<file path="src/rtl/butterfly_pkg.sv">
// rtl/butterfly_pkg.sv - shared constants, mode enum and modular add/sub helpers
package butterfly_pkg;

   localparam int BFLY_LAT = 3;

   typedef enum logic {
      MODE_NTT  = 1'b0,
      MODE_INTT = 1'b1
   } bfly_mode_e;

   // Operands are expected in [0, q-1]; the caller narrows the 32-bit result.
   function automatic logic [31:0] addmod(input logic [31:0] a, input logic [31:0] b,
                                          input logic [31:0] q);
      logic [31:0] s;
      s = a + b;
      return (s >= q) ? (s - q) : s;
   endfunction

   function automatic logic [31:0] submod(input logic [31:0] a, input logic [31:0] b,
                                          input logic [31:0] q);
      return (a >= b) ? (a - b) : (a + q - b);
   endfunction

endpackage

</file>
<file path="src/rtl/butterfly_pe_if.sv">
// rtl/butterfly_pe_if.sv - operand/result handshake bundle for the butterfly element
interface butterfly_pe_if #(
   parameter int N = 9
);
   logic         in_valid;
   logic         in_ready;
   logic         mode;
   logic [N-1:0] a;
   logic [N-1:0] b;
   logic [N-1:0] w;
   logic         out_valid;
   logic         out_ready;
   logic [N-1:0] x;
   logic [N-1:0] y;

   modport master (
      output in_valid, mode, a, b, w, out_ready,
      input  in_ready, out_valid, x, y
   );

   modport slave (
      input  in_valid, mode, a, b, w, out_ready,
      output in_ready, out_valid, x, y
   );
endinterface

</file>
<file path="src/rtl/butterfly_pe_modmul_q.sv">
// rtl/butterfly_pe_modmul_q.sv - modmul_q: registered 2N-bit product, reduced mod Q on the way out
module modmul_q #(
   parameter int N = 9,
   parameter int Q = 257
) (
   input  logic         clk,
   input  logic         rst,
   input  logic         en,
   input  logic [N-1:0] a,
   input  logic [N-1:0] b,
   output logic [N-1:0] r
);
   localparam logic [2*N-1:0] QW = (2*N)'(Q);

   logic [2*N-1:0] prod;

   always_ff @(posedge clk or posedge rst) begin
      if (rst) begin
         prod <= '0;
      end else if (en) begin
         prod <= {{N{1'b0}}, a} * {{N{1'b0}}, b};
      end
   end

   assign r = N'(prod % QW);

endmodule

</file>
<file path="src/rtl/butterfly_pe.sv">
// rtl/butterfly_pe.sv - 3-stage NTT/INTT butterfly with one shared modular multiplier
// Optional BUTTERFLY_PE_HALF_EN: INTT results are scaled by 2^-1 mod Q in the last stage.
module butterfly_pe #(
   parameter int N = 9,
   parameter int Q = 257
) (
   input  logic           clk,
   input  logic           rst,
   butterfly_pe_if.slave  bus
);
   import butterfly_pkg::*;

   logic                adv;
   logic [BFLY_LAT-1:0] vld;
   bfly_mode_e          mode_in;
   logic [N-1:0]        sum_in;
   logic [N-1:0]        dif_in;
   logic [N-1:0]        mul_b;
   logic [N-1:0]        prod_r;

   bfly_mode_e          m1;
   logic [N-1:0]        a1;
   logic [N-1:0]        s1;
   bfly_mode_e          m2;
   logic [N-1:0]        a2;
   logic [N-1:0]        s2;
   logic [N-1:0]        t2;
   logic [N-1:0]        x_q;
   logic [N-1:0]        y_q;
   logic [N-1:0]        x_nxt;
   logic [N-1:0]        y_nxt;

   // The whole pipe moves as one; it only freezes when a result is waiting downstream.
   assign adv           = !(vld[BFLY_LAT-1] && !bus.out_ready);
   assign bus.in_ready  = adv;
   assign bus.out_valid = vld[BFLY_LAT-1];
   assign bus.x         = x_q;
   assign bus.y         = y_q;

   assign mode_in = bfly_mode_e'(bus.mode);
   assign sum_in  = N'(addmod(32'(bus.a), 32'(bus.b), 32'(Q)));
   assign dif_in  = N'(submod(32'(bus.a), 32'(bus.b), 32'(Q)));
   assign mul_b   = (mode_in == MODE_INTT) ? dif_in : bus.b;

   modmul_q #(.N(N), .Q(Q)) u_modmul (
      .clk (clk),
      .rst (rst),
      .en  (adv),
      .a   (bus.w),
      .b   (mul_b),
      .r   (prod_r)
   );

`ifdef BUTTERFLY_PE_HALF_EN
   function automatic logic [N-1:0] halfmod(input logic [N-1:0] v);
      logic [N:0] t;
      t = v[0] ? ({1'b0, v} + (N+1)'(Q)) : {1'b0, v};
      return t[N:1];
   endfunction
`endif

   always_comb begin
      x_nxt = s2;
      y_nxt = t2;
      if (m2 == MODE_NTT) begin
         x_nxt = N'(addmod(32'(a2), 32'(t2), 32'(Q)));
         y_nxt = N'(submod(32'(a2), 32'(t2), 32'(Q)));
      end
`ifdef BUTTERFLY_PE_HALF_EN
      else begin
         x_nxt = halfmod(s2);
         y_nxt = halfmod(t2);
      end
`endif
   end

   always_ff @(posedge clk or posedge rst) begin
      if (rst) begin
         vld <= '0;
         m1  <= MODE_NTT;
         a1  <= '0;
         s1  <= '0;
         m2  <= MODE_NTT;
         a2  <= '0;
         s2  <= '0;
         t2  <= '0;
         x_q <= '0;
         y_q <= '0;
      end else if (adv) begin
         vld <= {vld[BFLY_LAT-2:0], bus.in_valid};
         m1  <= mode_in;
         a1  <= bus.a;
         s1  <= sum_in;
         m2  <= m1;
         a2  <= a1;
         s2  <= s1;
         t2  <= prod_r;
         x_q <= x_nxt;
         y_q <= y_nxt;
      end
   end

endmodule

</file>
<file path="src/flat_wrapper.sv">
// flat-port wrapper written by rule: the top's interface ports become plain ports
module butterfly_pe_flat import butterfly_pkg::*;
#(
   parameter int N = 9,
   parameter int Q = 257
)
  (clk, rst, bus_in_valid, bus_mode, bus_a, bus_b, bus_w, bus_out_ready, bus_in_ready, bus_out_valid, bus_x, bus_y);
  butterfly_pe_if #(.N(N)) bus_i ();
  input  logic clk;
  input  logic rst;
  input wire logic [$bits(bus_i.in_valid)-1:0] bus_in_valid;
  input wire logic [$bits(bus_i.mode)-1:0] bus_mode;
  input wire logic [$bits(bus_i.a)-1:0] bus_a;
  input wire logic [$bits(bus_i.b)-1:0] bus_b;
  input wire logic [$bits(bus_i.w)-1:0] bus_w;
  input wire logic [$bits(bus_i.out_ready)-1:0] bus_out_ready;
  output wire logic [$bits(bus_i.in_ready)-1:0] bus_in_ready;
  output wire logic [$bits(bus_i.out_valid)-1:0] bus_out_valid;
  output wire logic [$bits(bus_i.x)-1:0] bus_x;
  output wire logic [$bits(bus_i.y)-1:0] bus_y;
  assign bus_i.in_valid = bus_in_valid;
  assign bus_i.mode = bus_mode;
  assign bus_i.a = bus_a;
  assign bus_i.b = bus_b;
  assign bus_i.w = bus_w;
  assign bus_i.out_ready = bus_out_ready;
  assign bus_in_ready = bus_i.in_ready;
  assign bus_out_valid = bus_i.out_valid;
  assign bus_x = bus_i.x;
  assign bus_y = bus_i.y;
  butterfly_pe #(.N(N), .Q(Q)) u_core (.clk(clk), .rst(rst), .bus(bus_i));
endmodule
</file>
<file path="config.mk">
export PLATFORM = ihp-sg13g2
export DESIGN_NAME = butterfly_pe_flat
export DESIGN_NICKNAME = d
export VERILOG_FILES = /design/src/rtl/butterfly_pkg.sv /design/src/rtl/butterfly_pe_if.sv /design/src/rtl/butterfly_pe_modmul_q.sv /design/src/rtl/butterfly_pe.sv /design/src/flat_wrapper.sv
export SDC_FILE = /design/constraint.sdc
export NUM_CORES = 1
export LEC_CHECK = 0
export ABC_AREA = 1
export BUFFER_PORTS_ARGS = -buffer_cell sg13g2_buf_2
export CAP_MARGIN = 25
export CORE_MARGIN = 24
export CORE_UTILIZATION = 55
export CTS_CLUSTER_DIAMETER = 150
export DETAILED_ROUTE_END_ITERATION = 16
export PLACE_DENSITY_LB_ADDON = 0.05
export SYNTH_ARGS = -nofsm -noshare
export SYNTH_HDL_FRONTEND = slang
export SYNTH_SLANG_ARGS = --single-unit
export TNS_END_PERCENT = 50
</file>
<file path="constraint.sdc">
create_clock -name clk -period 7.9 [get_ports clk]
set_input_delay 0.395 -clock clk [delete_from_list [all_inputs] [get_ports clk]]
set_output_delay 0.395 -clock clk [all_outputs]
set_load 0.005 [all_outputs]
</file>
==> results.cfg, run 1 <==
[timing]
finalCritPeriodShare = 0.837
max_freq_ghz = 0.151
rsz0062_at_grt = no
worst_hold_slack_ns = 0.287
drv_fanout = 1
period_needed_ns = 6.61
worst_pin_slew_ns = 0.354
tns_ns = 0
fin_skew_ns = 0.00738
setup_viol = 0
hold_violations = 0
relSlewSlack = 0.859
slew_violations = 0

[yosys]
synth.avg_cell_area_um2 = 11.2
synth_seq_cells = 86
synth_top_cells_by_count = nand2_1, nor2_1, inv_1, o21ai_1, xnor2_1
netlist_instances = 1511
synth_area_um2 = 16900
ys_types = 33
netlist_top_cells_area = dfrbpq_1, nand2_1, xnor2_1
synth_top_area_share = 0.249
ys_warn_count = 1
syn_nets = 1543
yosysTopAreaCell = dfrbpq_1
yosysMostFrequentCell = nand2_1
ys_seq_area_frac = 0.249
synthFlopType = dfrbpq_1

[global_routing]
grt_usage = 0.0815
antenna_found_initial = 0
grt_pass1_wl_mm = 50.9
overflow = 0
grt_start_max_net_pins = 17
grt_pass1_vias = 9118

[clock_network]
cts_made_buffers = 17
clkSlewWorstSetupHoldPaths_ns = 0.03
cts_tree = done
htree_levels = 4
cts_resized = 0
cts-root-buf = buf_8
postCtsSetupBuffers = 0
clkSinkCount = 86
cts_buffer_depth = 2
clk_latency_ns = 0.30
cts-hold-fix-buffers = 0

[setup_path]
slowest_stage = dfrbpq_1
crit_top_cell = nand2_2
end_kind = flop
required_ns = 8.08
arrival_ns = 6.79
start_kind = flop
r2r_end = u_core.t2[7]
r2r_cells = 66
cpPeakStageDelay_ns = 0.24
worst-path-max-fanout = 7
reg2reg_from = u_core.u_modmul.prod[12]
critPathKind = reg2reg
r2r_slack_ns = 1.29

[die]
nWellTaps = 0
core_um2 = 29800
die_y_um = 224
dieArea_um2 = 50000
rows = 45
chipWidth_um = 224
start_util = 0.569
ios = 52

[routing]
wl_per_cell_um = 19.2
drc_errors = 0
drtIter0Drc = 341
dr_total_vias = 9065
wirelength_mm = 30.7
via_per_inst = 5.67
ant_nets = 0
drtPass1Iterations = 5

[place]
hpwl_mm = 25.8
gp_congestion = 0.497
dp_cells = 1572
numPortBuffers = 51

[finish]
layout-drive-gt1-share = 0.0863
fin_nets = 1623
syn2layout_area_growth_pct = 7.57
n_antenna_cell = 0
fin_cells = 1599
fill_cells = 1738
multiInputGateArea_um2 = 11300
regArea_um2 = 4210

[min_path]
hold_depth = 2
hp-class = reg2reg
hold-path-endpoint = u_core.a1[1]
hold_start = u_core.a1[1]

[job]
drv_cap = 0

[run_status]
status = finished, violations left
violations = fanout limit
-- registers in the layout (all words and copies together), names as in the netlist --
register and flops:
u_core.bus.x 9, u_core.u_modmul.prod 18, u_core.a2 9, u_core.a1 9, u_core.bus.y 9, u_core.m2 1, u_core.vld 3, u_core.t2 9
u_core.s1 9, u_core.s2 9, u_core.m1 1
-- area by class of cell --
type                       instances  share of cell area
timing repair buffer              99              0.0445
inverter                         198              0.0594
sequential                        86               0.231
clock buffer                      17              0.0411
multi-input combinational       1189               0.621
clock inverter                    10             0.00299
-- layout by cell type (no fill, tap or decap), drive strengths merged --
cell,synthesis,final
dfrbpq,86,86
nor2,210,210
nand3,97,97
or2,7,7
nand2,308,308
xnor2,106,106
or4,1,1
nand2b,42,42
nor2b,43,43
nand4,8,8
xor2,81,81
mux2,3,3
nor4,2,2
a21o,16,16
o21ai,118,118
buf,37,116
and2,10,10
nand3b,13,13
a221oi,1,1
a22oi,20,20
a21oi,90,90
inv,198,208
nor3,13,13
-- stage by stage --
step                setup WS (ns)  instance area, um2  utilization
floorplan                    2.29               16900            -
global placement             1.69               17400        0.585
detailed placement           1.39               17400        0.585
CTS                          1.37               18200        0.612
global route                0.511               18200        0.612
finish                       1.29               18200        0.612
-- cells by family (layout without fill, tap and decap cells) --
group                     Yosys count  count (layout)  synth area share
AOI/OAI and AO/OA                 245             245             0.137
xor gates and xnor gates          187             187             0.160
buffers and inverters             236             324            0.0835
DFF                                86              86             0.249
muxes                               3               3           0.00321
and+or+nand+nor                   754             754             0.367
-- layer usage --
layer / up-vias / GRT usage / wire, um
Metal5: - / 0 / 0
Metal4: 0 / 0.000516 / 587
Metal3: 96 / 0.140 / 14500
Metal2: 3963 / 0.190 / 15700
Metal1: 5006 / - / -
-- critical path, delay by kind of cell (launching register included) --
family / cells / cell delay, ns
AOI/OAI and AO/OA: 2 / 0.26
xor gates and xnor gates: 3 / 0.58
buffers and inverters: 1 / 0.04
DFF: 1 / 0.24
and+or+nand+nor: 60 / 5.34
-- worst max path at each step --
stage               slack (ns)                     start  cells past startpoint      endpoint
floorplan                 2.29  u_core.u_modmul.prod[12]                     67  u_core.t2[7]
global placement          1.69  u_core.u_modmul.prod[12]                     66  u_core.t2[7]
detailed placement        1.39  u_core.u_modmul.prod[12]                     65  u_core.t2[5]
CTS                       1.37  u_core.u_modmul.prod[12]                     65  u_core.t2[5]
global route              0.51  u_core.u_modmul.prod[12]                     65  u_core.t2[5]
finish                    1.29  u_core.u_modmul.prod[12]                     66  u_core.t2[7]
Power of run 1 is not shown: default switching activity piles up to over one toggle a cycle in this logic, so the estimate is an artifact.
==> run 2: changes to the inputs <==
- clock period: 7.9 -> 6.43 ns (I/O delays scaled with it)
==> results.cfg, run 2 (same netlist as run 1, synthesis figures left out) <==
[setup_path]
r2r_cells = 71
arrival_ns = 6.43
crit_top_cell = nand2_2
slowest_stage = dfrbpq_2
path_buf_inv = 4
start_kind = flop
crit_family = simple AND/OR/NAND/NOR gates
reg2reg_from = u_core.u_modmul.prod[12]
r2r_slack_ns = 0.18
cpPeakStageDelay_ns = 0.20
r2r_end = u_core.t2[7]
worst-path-max-fanout = 7
end_kind = flop
critPathKind = reg2reg
required_ns = 6.61

[global_routing]
antenna_found_initial = 0
grt_start_max_net_pins = 17
grt_pass1_vias = 9180
grt_pass1_wl_mm = 50.5
overflow = 0
grt_usage = 0.0804

[min_path]
hp-class = in2reg
hold_start = bus_in_valid
hold-path-endpoint = u_core.vld[0]
hold_depth = 2

[place]
dp_cells = 1572
gp_congestion = 0.497
numPortBuffers = 51
hpwl_mm = 25.7

[timing]
fin_skew_ns = 0.0123
drv_fanout = 1
worst_pin_slew_ns = 0.366
worst_hold_slack_ns = 0.217
period_needed_ns = 6.25
relSlewSlack = 0.854
setup_viol = 0
finalCritPeriodShare = 0.973
max_freq_ghz = 0.160
rsz0062_at_grt = yes
slew_violations = 0
hold_violations = 0

[finish]
fill_cells = 1734
largest_register_ffs = 18
fin_cells = 1687
layout-drive-gt1-share = 0.101
regMostFlops = u_core.u_modmul.prod
final_common_cell = nand2_1
n_antenna_cell = 0
syn2layout_area_growth_pct = 12.0
fin_nets = 1711
final_cell_mix = nand2_1, inv_1, nor2_1

[clock_network]
clk_latency_ns = 0.30
clkSlewWorstSetupHoldPaths_ns = 0.03
cts_buffer_depth = 2
cts-hold-fix-buffers = 0
cts_made_buffers = 17
htree_levels = 4
cts-root-buf = buf_8
clkSinkCount = 86
cts_tree = done

[die]
ios = 52
rows = 45
dieArea_um2 = 50000
chipWidth_um = 224
start_util = 0.569
nWellTaps = 0
core_um2 = 29800
die_y_um = 224

[routing]
via_per_inst = 5.69
drc_errors = 0
ant_nets = 0
drtIter0Drc = 471
wirelength_mm = 32.0
drtPass1Iterations = 4
dr_total_vias = 9602
wl_per_cell_um = 19.0

[job]
drv_cap = 0

[run_status]
status = finished, violations left
violations = fanout limit
run 2: worst max path at each step:
| stage | from | to | slack (ns) | cells after the start |
|---|---|---|---|---|
| 6_report | u_core.u_modmul.prod[12] | u_core.t2[7] | 0.18 | 71 |
| 5_1_grt | u_core.u_modmul.prod[12] | u_core.t2[6] | -0.41 | 70 |
| 4_1_cts | u_core.u_modmul.prod[12] | u_core.t2[7] | 0.03 | 66 |
| 3_5_place_dp | u_core.u_modmul.prod[12] | u_core.t2[7] | -0.10 | 65 |
| 3_3_place_gp | u_core.u_modmul.prod[12] | u_core.t2[5] | 0.22 | 65 |
| 2_1_floorplan | u_core.u_modmul.prod[12] | u_core.t2[7] | 0.82 | 67 |
run 2: metrics by stage:
step / util / instance area (um2) / worst slack, ns / setup TNS, ns
final: 0.637 / 19000 / 0.176 / 0
after global routing: 0.637 / 19000 / -0.411 / -2.82
after CTS: 0.613 / 18300 / 0.0336 / 0
after detailed placement: 0.585 / 17400 / -0.103 / -0.207
after global placement: 0.585 / 17400 / 0.224 / 0
after floorplan: - / 16900 / 0.818 / 0
run 2: layer usage:
metal   GRT usage  routed length (um)  share of wire
Metal4  0.0000861                1180          0.037
Metal5          0                   3       0.000094
Metal3      0.140               14700           0.46
Metal2      0.185               16100           0.50
run 2: what timing repair did:
item                                    in CTS  in global routing
setup buffers                                4                 85
endpoints found under the hold margin        0                  0
resized for setup                            0                 33
endpoints found under the setup margin       7                  9
pin swaps                                    3                 49
run 2: layout make-up:
cell class                 count  area [um2]  share of cell area
inverter                     198        1090              0.0572
sequential                    86        4230               0.223
timing repair buffer         187        1450              0.0764
clock buffer                  17         749              0.0395
clock inverter                10        54.4             0.00287
multi-input combinational   1189       11400               0.601
run 2: worst register-to-register path: cells and delay by family, from the launching register on:
| kind | cells | stage delay (ns) |
|---|---|---|
| AND/OR/NAND/NOR | 65 | 5.42 |
| buffers and inverters | 4 | 0.39 |
| flip-flops | 1 | 0.20 |
| XOR/XNOR | 1 | 0.11 |
| AO/OA/AOI/OAI | 1 | 0.05 |
Power of run 2 is left out for the same reason.
==> run 3: changes to the inputs <==
- ABC_AREA: 1 -> not set
==> results.cfg, run 3 <==
[yosys]
synth_top_cells_by_count = nand2_1, nor2_1, o21ai_1, a21oi_1, buf_1
netlist_top_cells_area = dfrbpq_1, xnor2_1, nand2_1
synth_top_area_share = 0.167
ys_seq_area_frac = 0.167
synth_seq_cells = 86
synthFlopType = dfrbpq_1
yosysTopAreaCell = dfrbpq_1
synth.avg_cell_area_um2 = 11.5
netlist_instances = 2193
yosysMostFrequentCell = nand2_1
synth_area_um2 = 25200
syn_nets = 2225
ys_warn_count = 1
ys_types = 41

[setup_path]
crit_path_start = u_core.u_modmul.prod[11]
reg2reg_from = u_core.u_modmul.prod[11]
worst-path-max-fanout = 8
cpPeakStageDelay_ns = 0.38
arrival_ns = 6.24
crit_top_cell = a221oi_1
r2r_slack_ns = 0.37
required_ns = 6.61
end_kind = flop
critPathKind = reg2reg
slowest_stage = a221oi_1
start_kind = flop

[routing]
wl_per_cell_um = 24.8
wl_metal2_mm = 26.0
wl_metal3_mm = 24.4
drtPass1Iterations = 5
drc_errors = 0
ant_nets = 0
wirelength_mm = 52.7
dr_total_vias = 14500
drtIter0Drc = 946
wl_metal4_mm = 2.26
via_per_inst = 6.82

[timing]
drv_fanout = 1
setup_viol = 0
hold_violations = 0
slew_violations = 0
setup_slack_ns = 0.374
worst_pin_slew_ns = 0.621
tns_ns = 0
finalCritPeriodShare = 0.942
max_freq_ghz = 0.165
fin_skew_ns = 0.0129
worst_hold_slack_ns = 0.214
relSlewSlack = 0.752
period_needed_ns = 6.06

[finish]
layout-drive-gt1-share = 0.0569
fin_area_um2 = 24800
n_antenna_cell = 0
final_cell_mix = nand2_1, nor2_1, o21ai_1
final_common_cell = nand2_1
syn2layout_area_growth_pct = -1.88
fin_nets = 2149
regMostFlops = u_core.u_modmul.prod
largest_register_ffs = 18

[die]
die_y_um = 262
ios = 52
chipWidth_um = 262
dieArea_um2 = 68800
core_um2 = 45300
start_util = 0.557
nWellTaps = 0
rows = 56

[clock_network]
clkSlewWorstSetupHoldPaths_ns = 0.03
cts_resized = 0
clk_latency_ns = 0.30
clkSinkCount = 86
cts-root-buf = buf_8
cts_buffer_depth = 2
cts_made_buffers = 17
htree_levels = 4
cts_tree = done
cts-hold-fix-buffers = 0

[global_routing]
grt_start_max_net_pins = 17
grt_pass1_vias = 14000
overflow = 0
grt_pass1_wl_mm = 84.8
grt_usage = 0.0988
antenna_found_initial = 0

[place]
hpwl_mm = 43.5
numPortBuffers = 51
dp_slack_ns = 0.332
dpl_cell_area_um2 = 23900
gp_congestion = 0.507

[run_status]
status = finished, violations left
violations = fanout limit

[pwr]
p_per_area_nw_per_um2 = 213
finalPower_mw = 5.28
total_leakage_power_nw = 1370
vdd_ir_drop_max_uv = 9090

[min_path]
hold_start = bus_in_valid
hp-class = in2reg

[job]
drv_cap = 0
run 3: cell families after synthesis:
family,synth area share
buffers and inverters,0.122
AO/OA/AOI/OAI,0.221
XOR/XNOR,0.108
flip-flops,0.167
AND/OR/NAND/NOR,0.345
multiplexers,0.0367
run 3: worst paths after layout:
check / cells after the start / to
max: 29 / u_core.t2[3]
max reg2reg: 29 / u_core.t2[3]
max in group asynchronous: 7 / u_core.u_modmul.prod[16]
min reg2reg: 2 / u_core.bus.x[6]
min in group asynchronous: 2 / u_core.bus.y[8]
min: 2 / u_core.vld[0]
run 3: repair_timing:
action                                 in CTS  in global routing
setup endpoints to repair                   0                  9
setup buffers                               0                 13
endpoints found under the hold margin       0                  0
run 3: per-layer routing:
layer / GRT usage / share of wire / vias to the layer above
Metal3: 0.166 / 0.46 / 449
Metal1: - / - / 7398
Metal5: 0 / 0.00055 / -
Metal2: 0.235 / 0.49 / 6632
Metal4: 0.00100 / 0.043 / 6
run 3: layout make-up:
cell class / instances / area [um2]
timing repair buffer: 183 / 1430
multi-input combinational: 1760 / 17900
clock inverter: 10 / 54.4
sequential: 86 / 4210
inverter: 69 / 379
fill: 2757 / 20500
clock buffer: 17 / 749
run 3: power breakdown:
group	switching [mW]	total (mW)	internal (mW)
Sequential	0.134	1.18	1.05
Clock	0.176	0.554	0.377
Combinational	2.14	3.55	1.41
Total	2.45	5.28	2.84
run 3: through the flow:
step / instances / util
4_1_cts: 2112 / 0.544
2_1_floorplan: 2193 / -
6_report: 2125 / 0.547
5_1_grt: 2125 / 0.547
3_5_place_dp: 2085 / 0.527
3_3_place_gp: 2085 / 0.527
run 3: worst max-delay path, delay by kind of cell, from the launching register on:
kind	cells	cell delay (ns)
simple gates	13	2.51
xor+xnor	2	0.35
buf+inv	3	0.51
flops	1	0.25
compound gates	11	2.32
No activity file was read; power rests on OpenSTA's default activity.
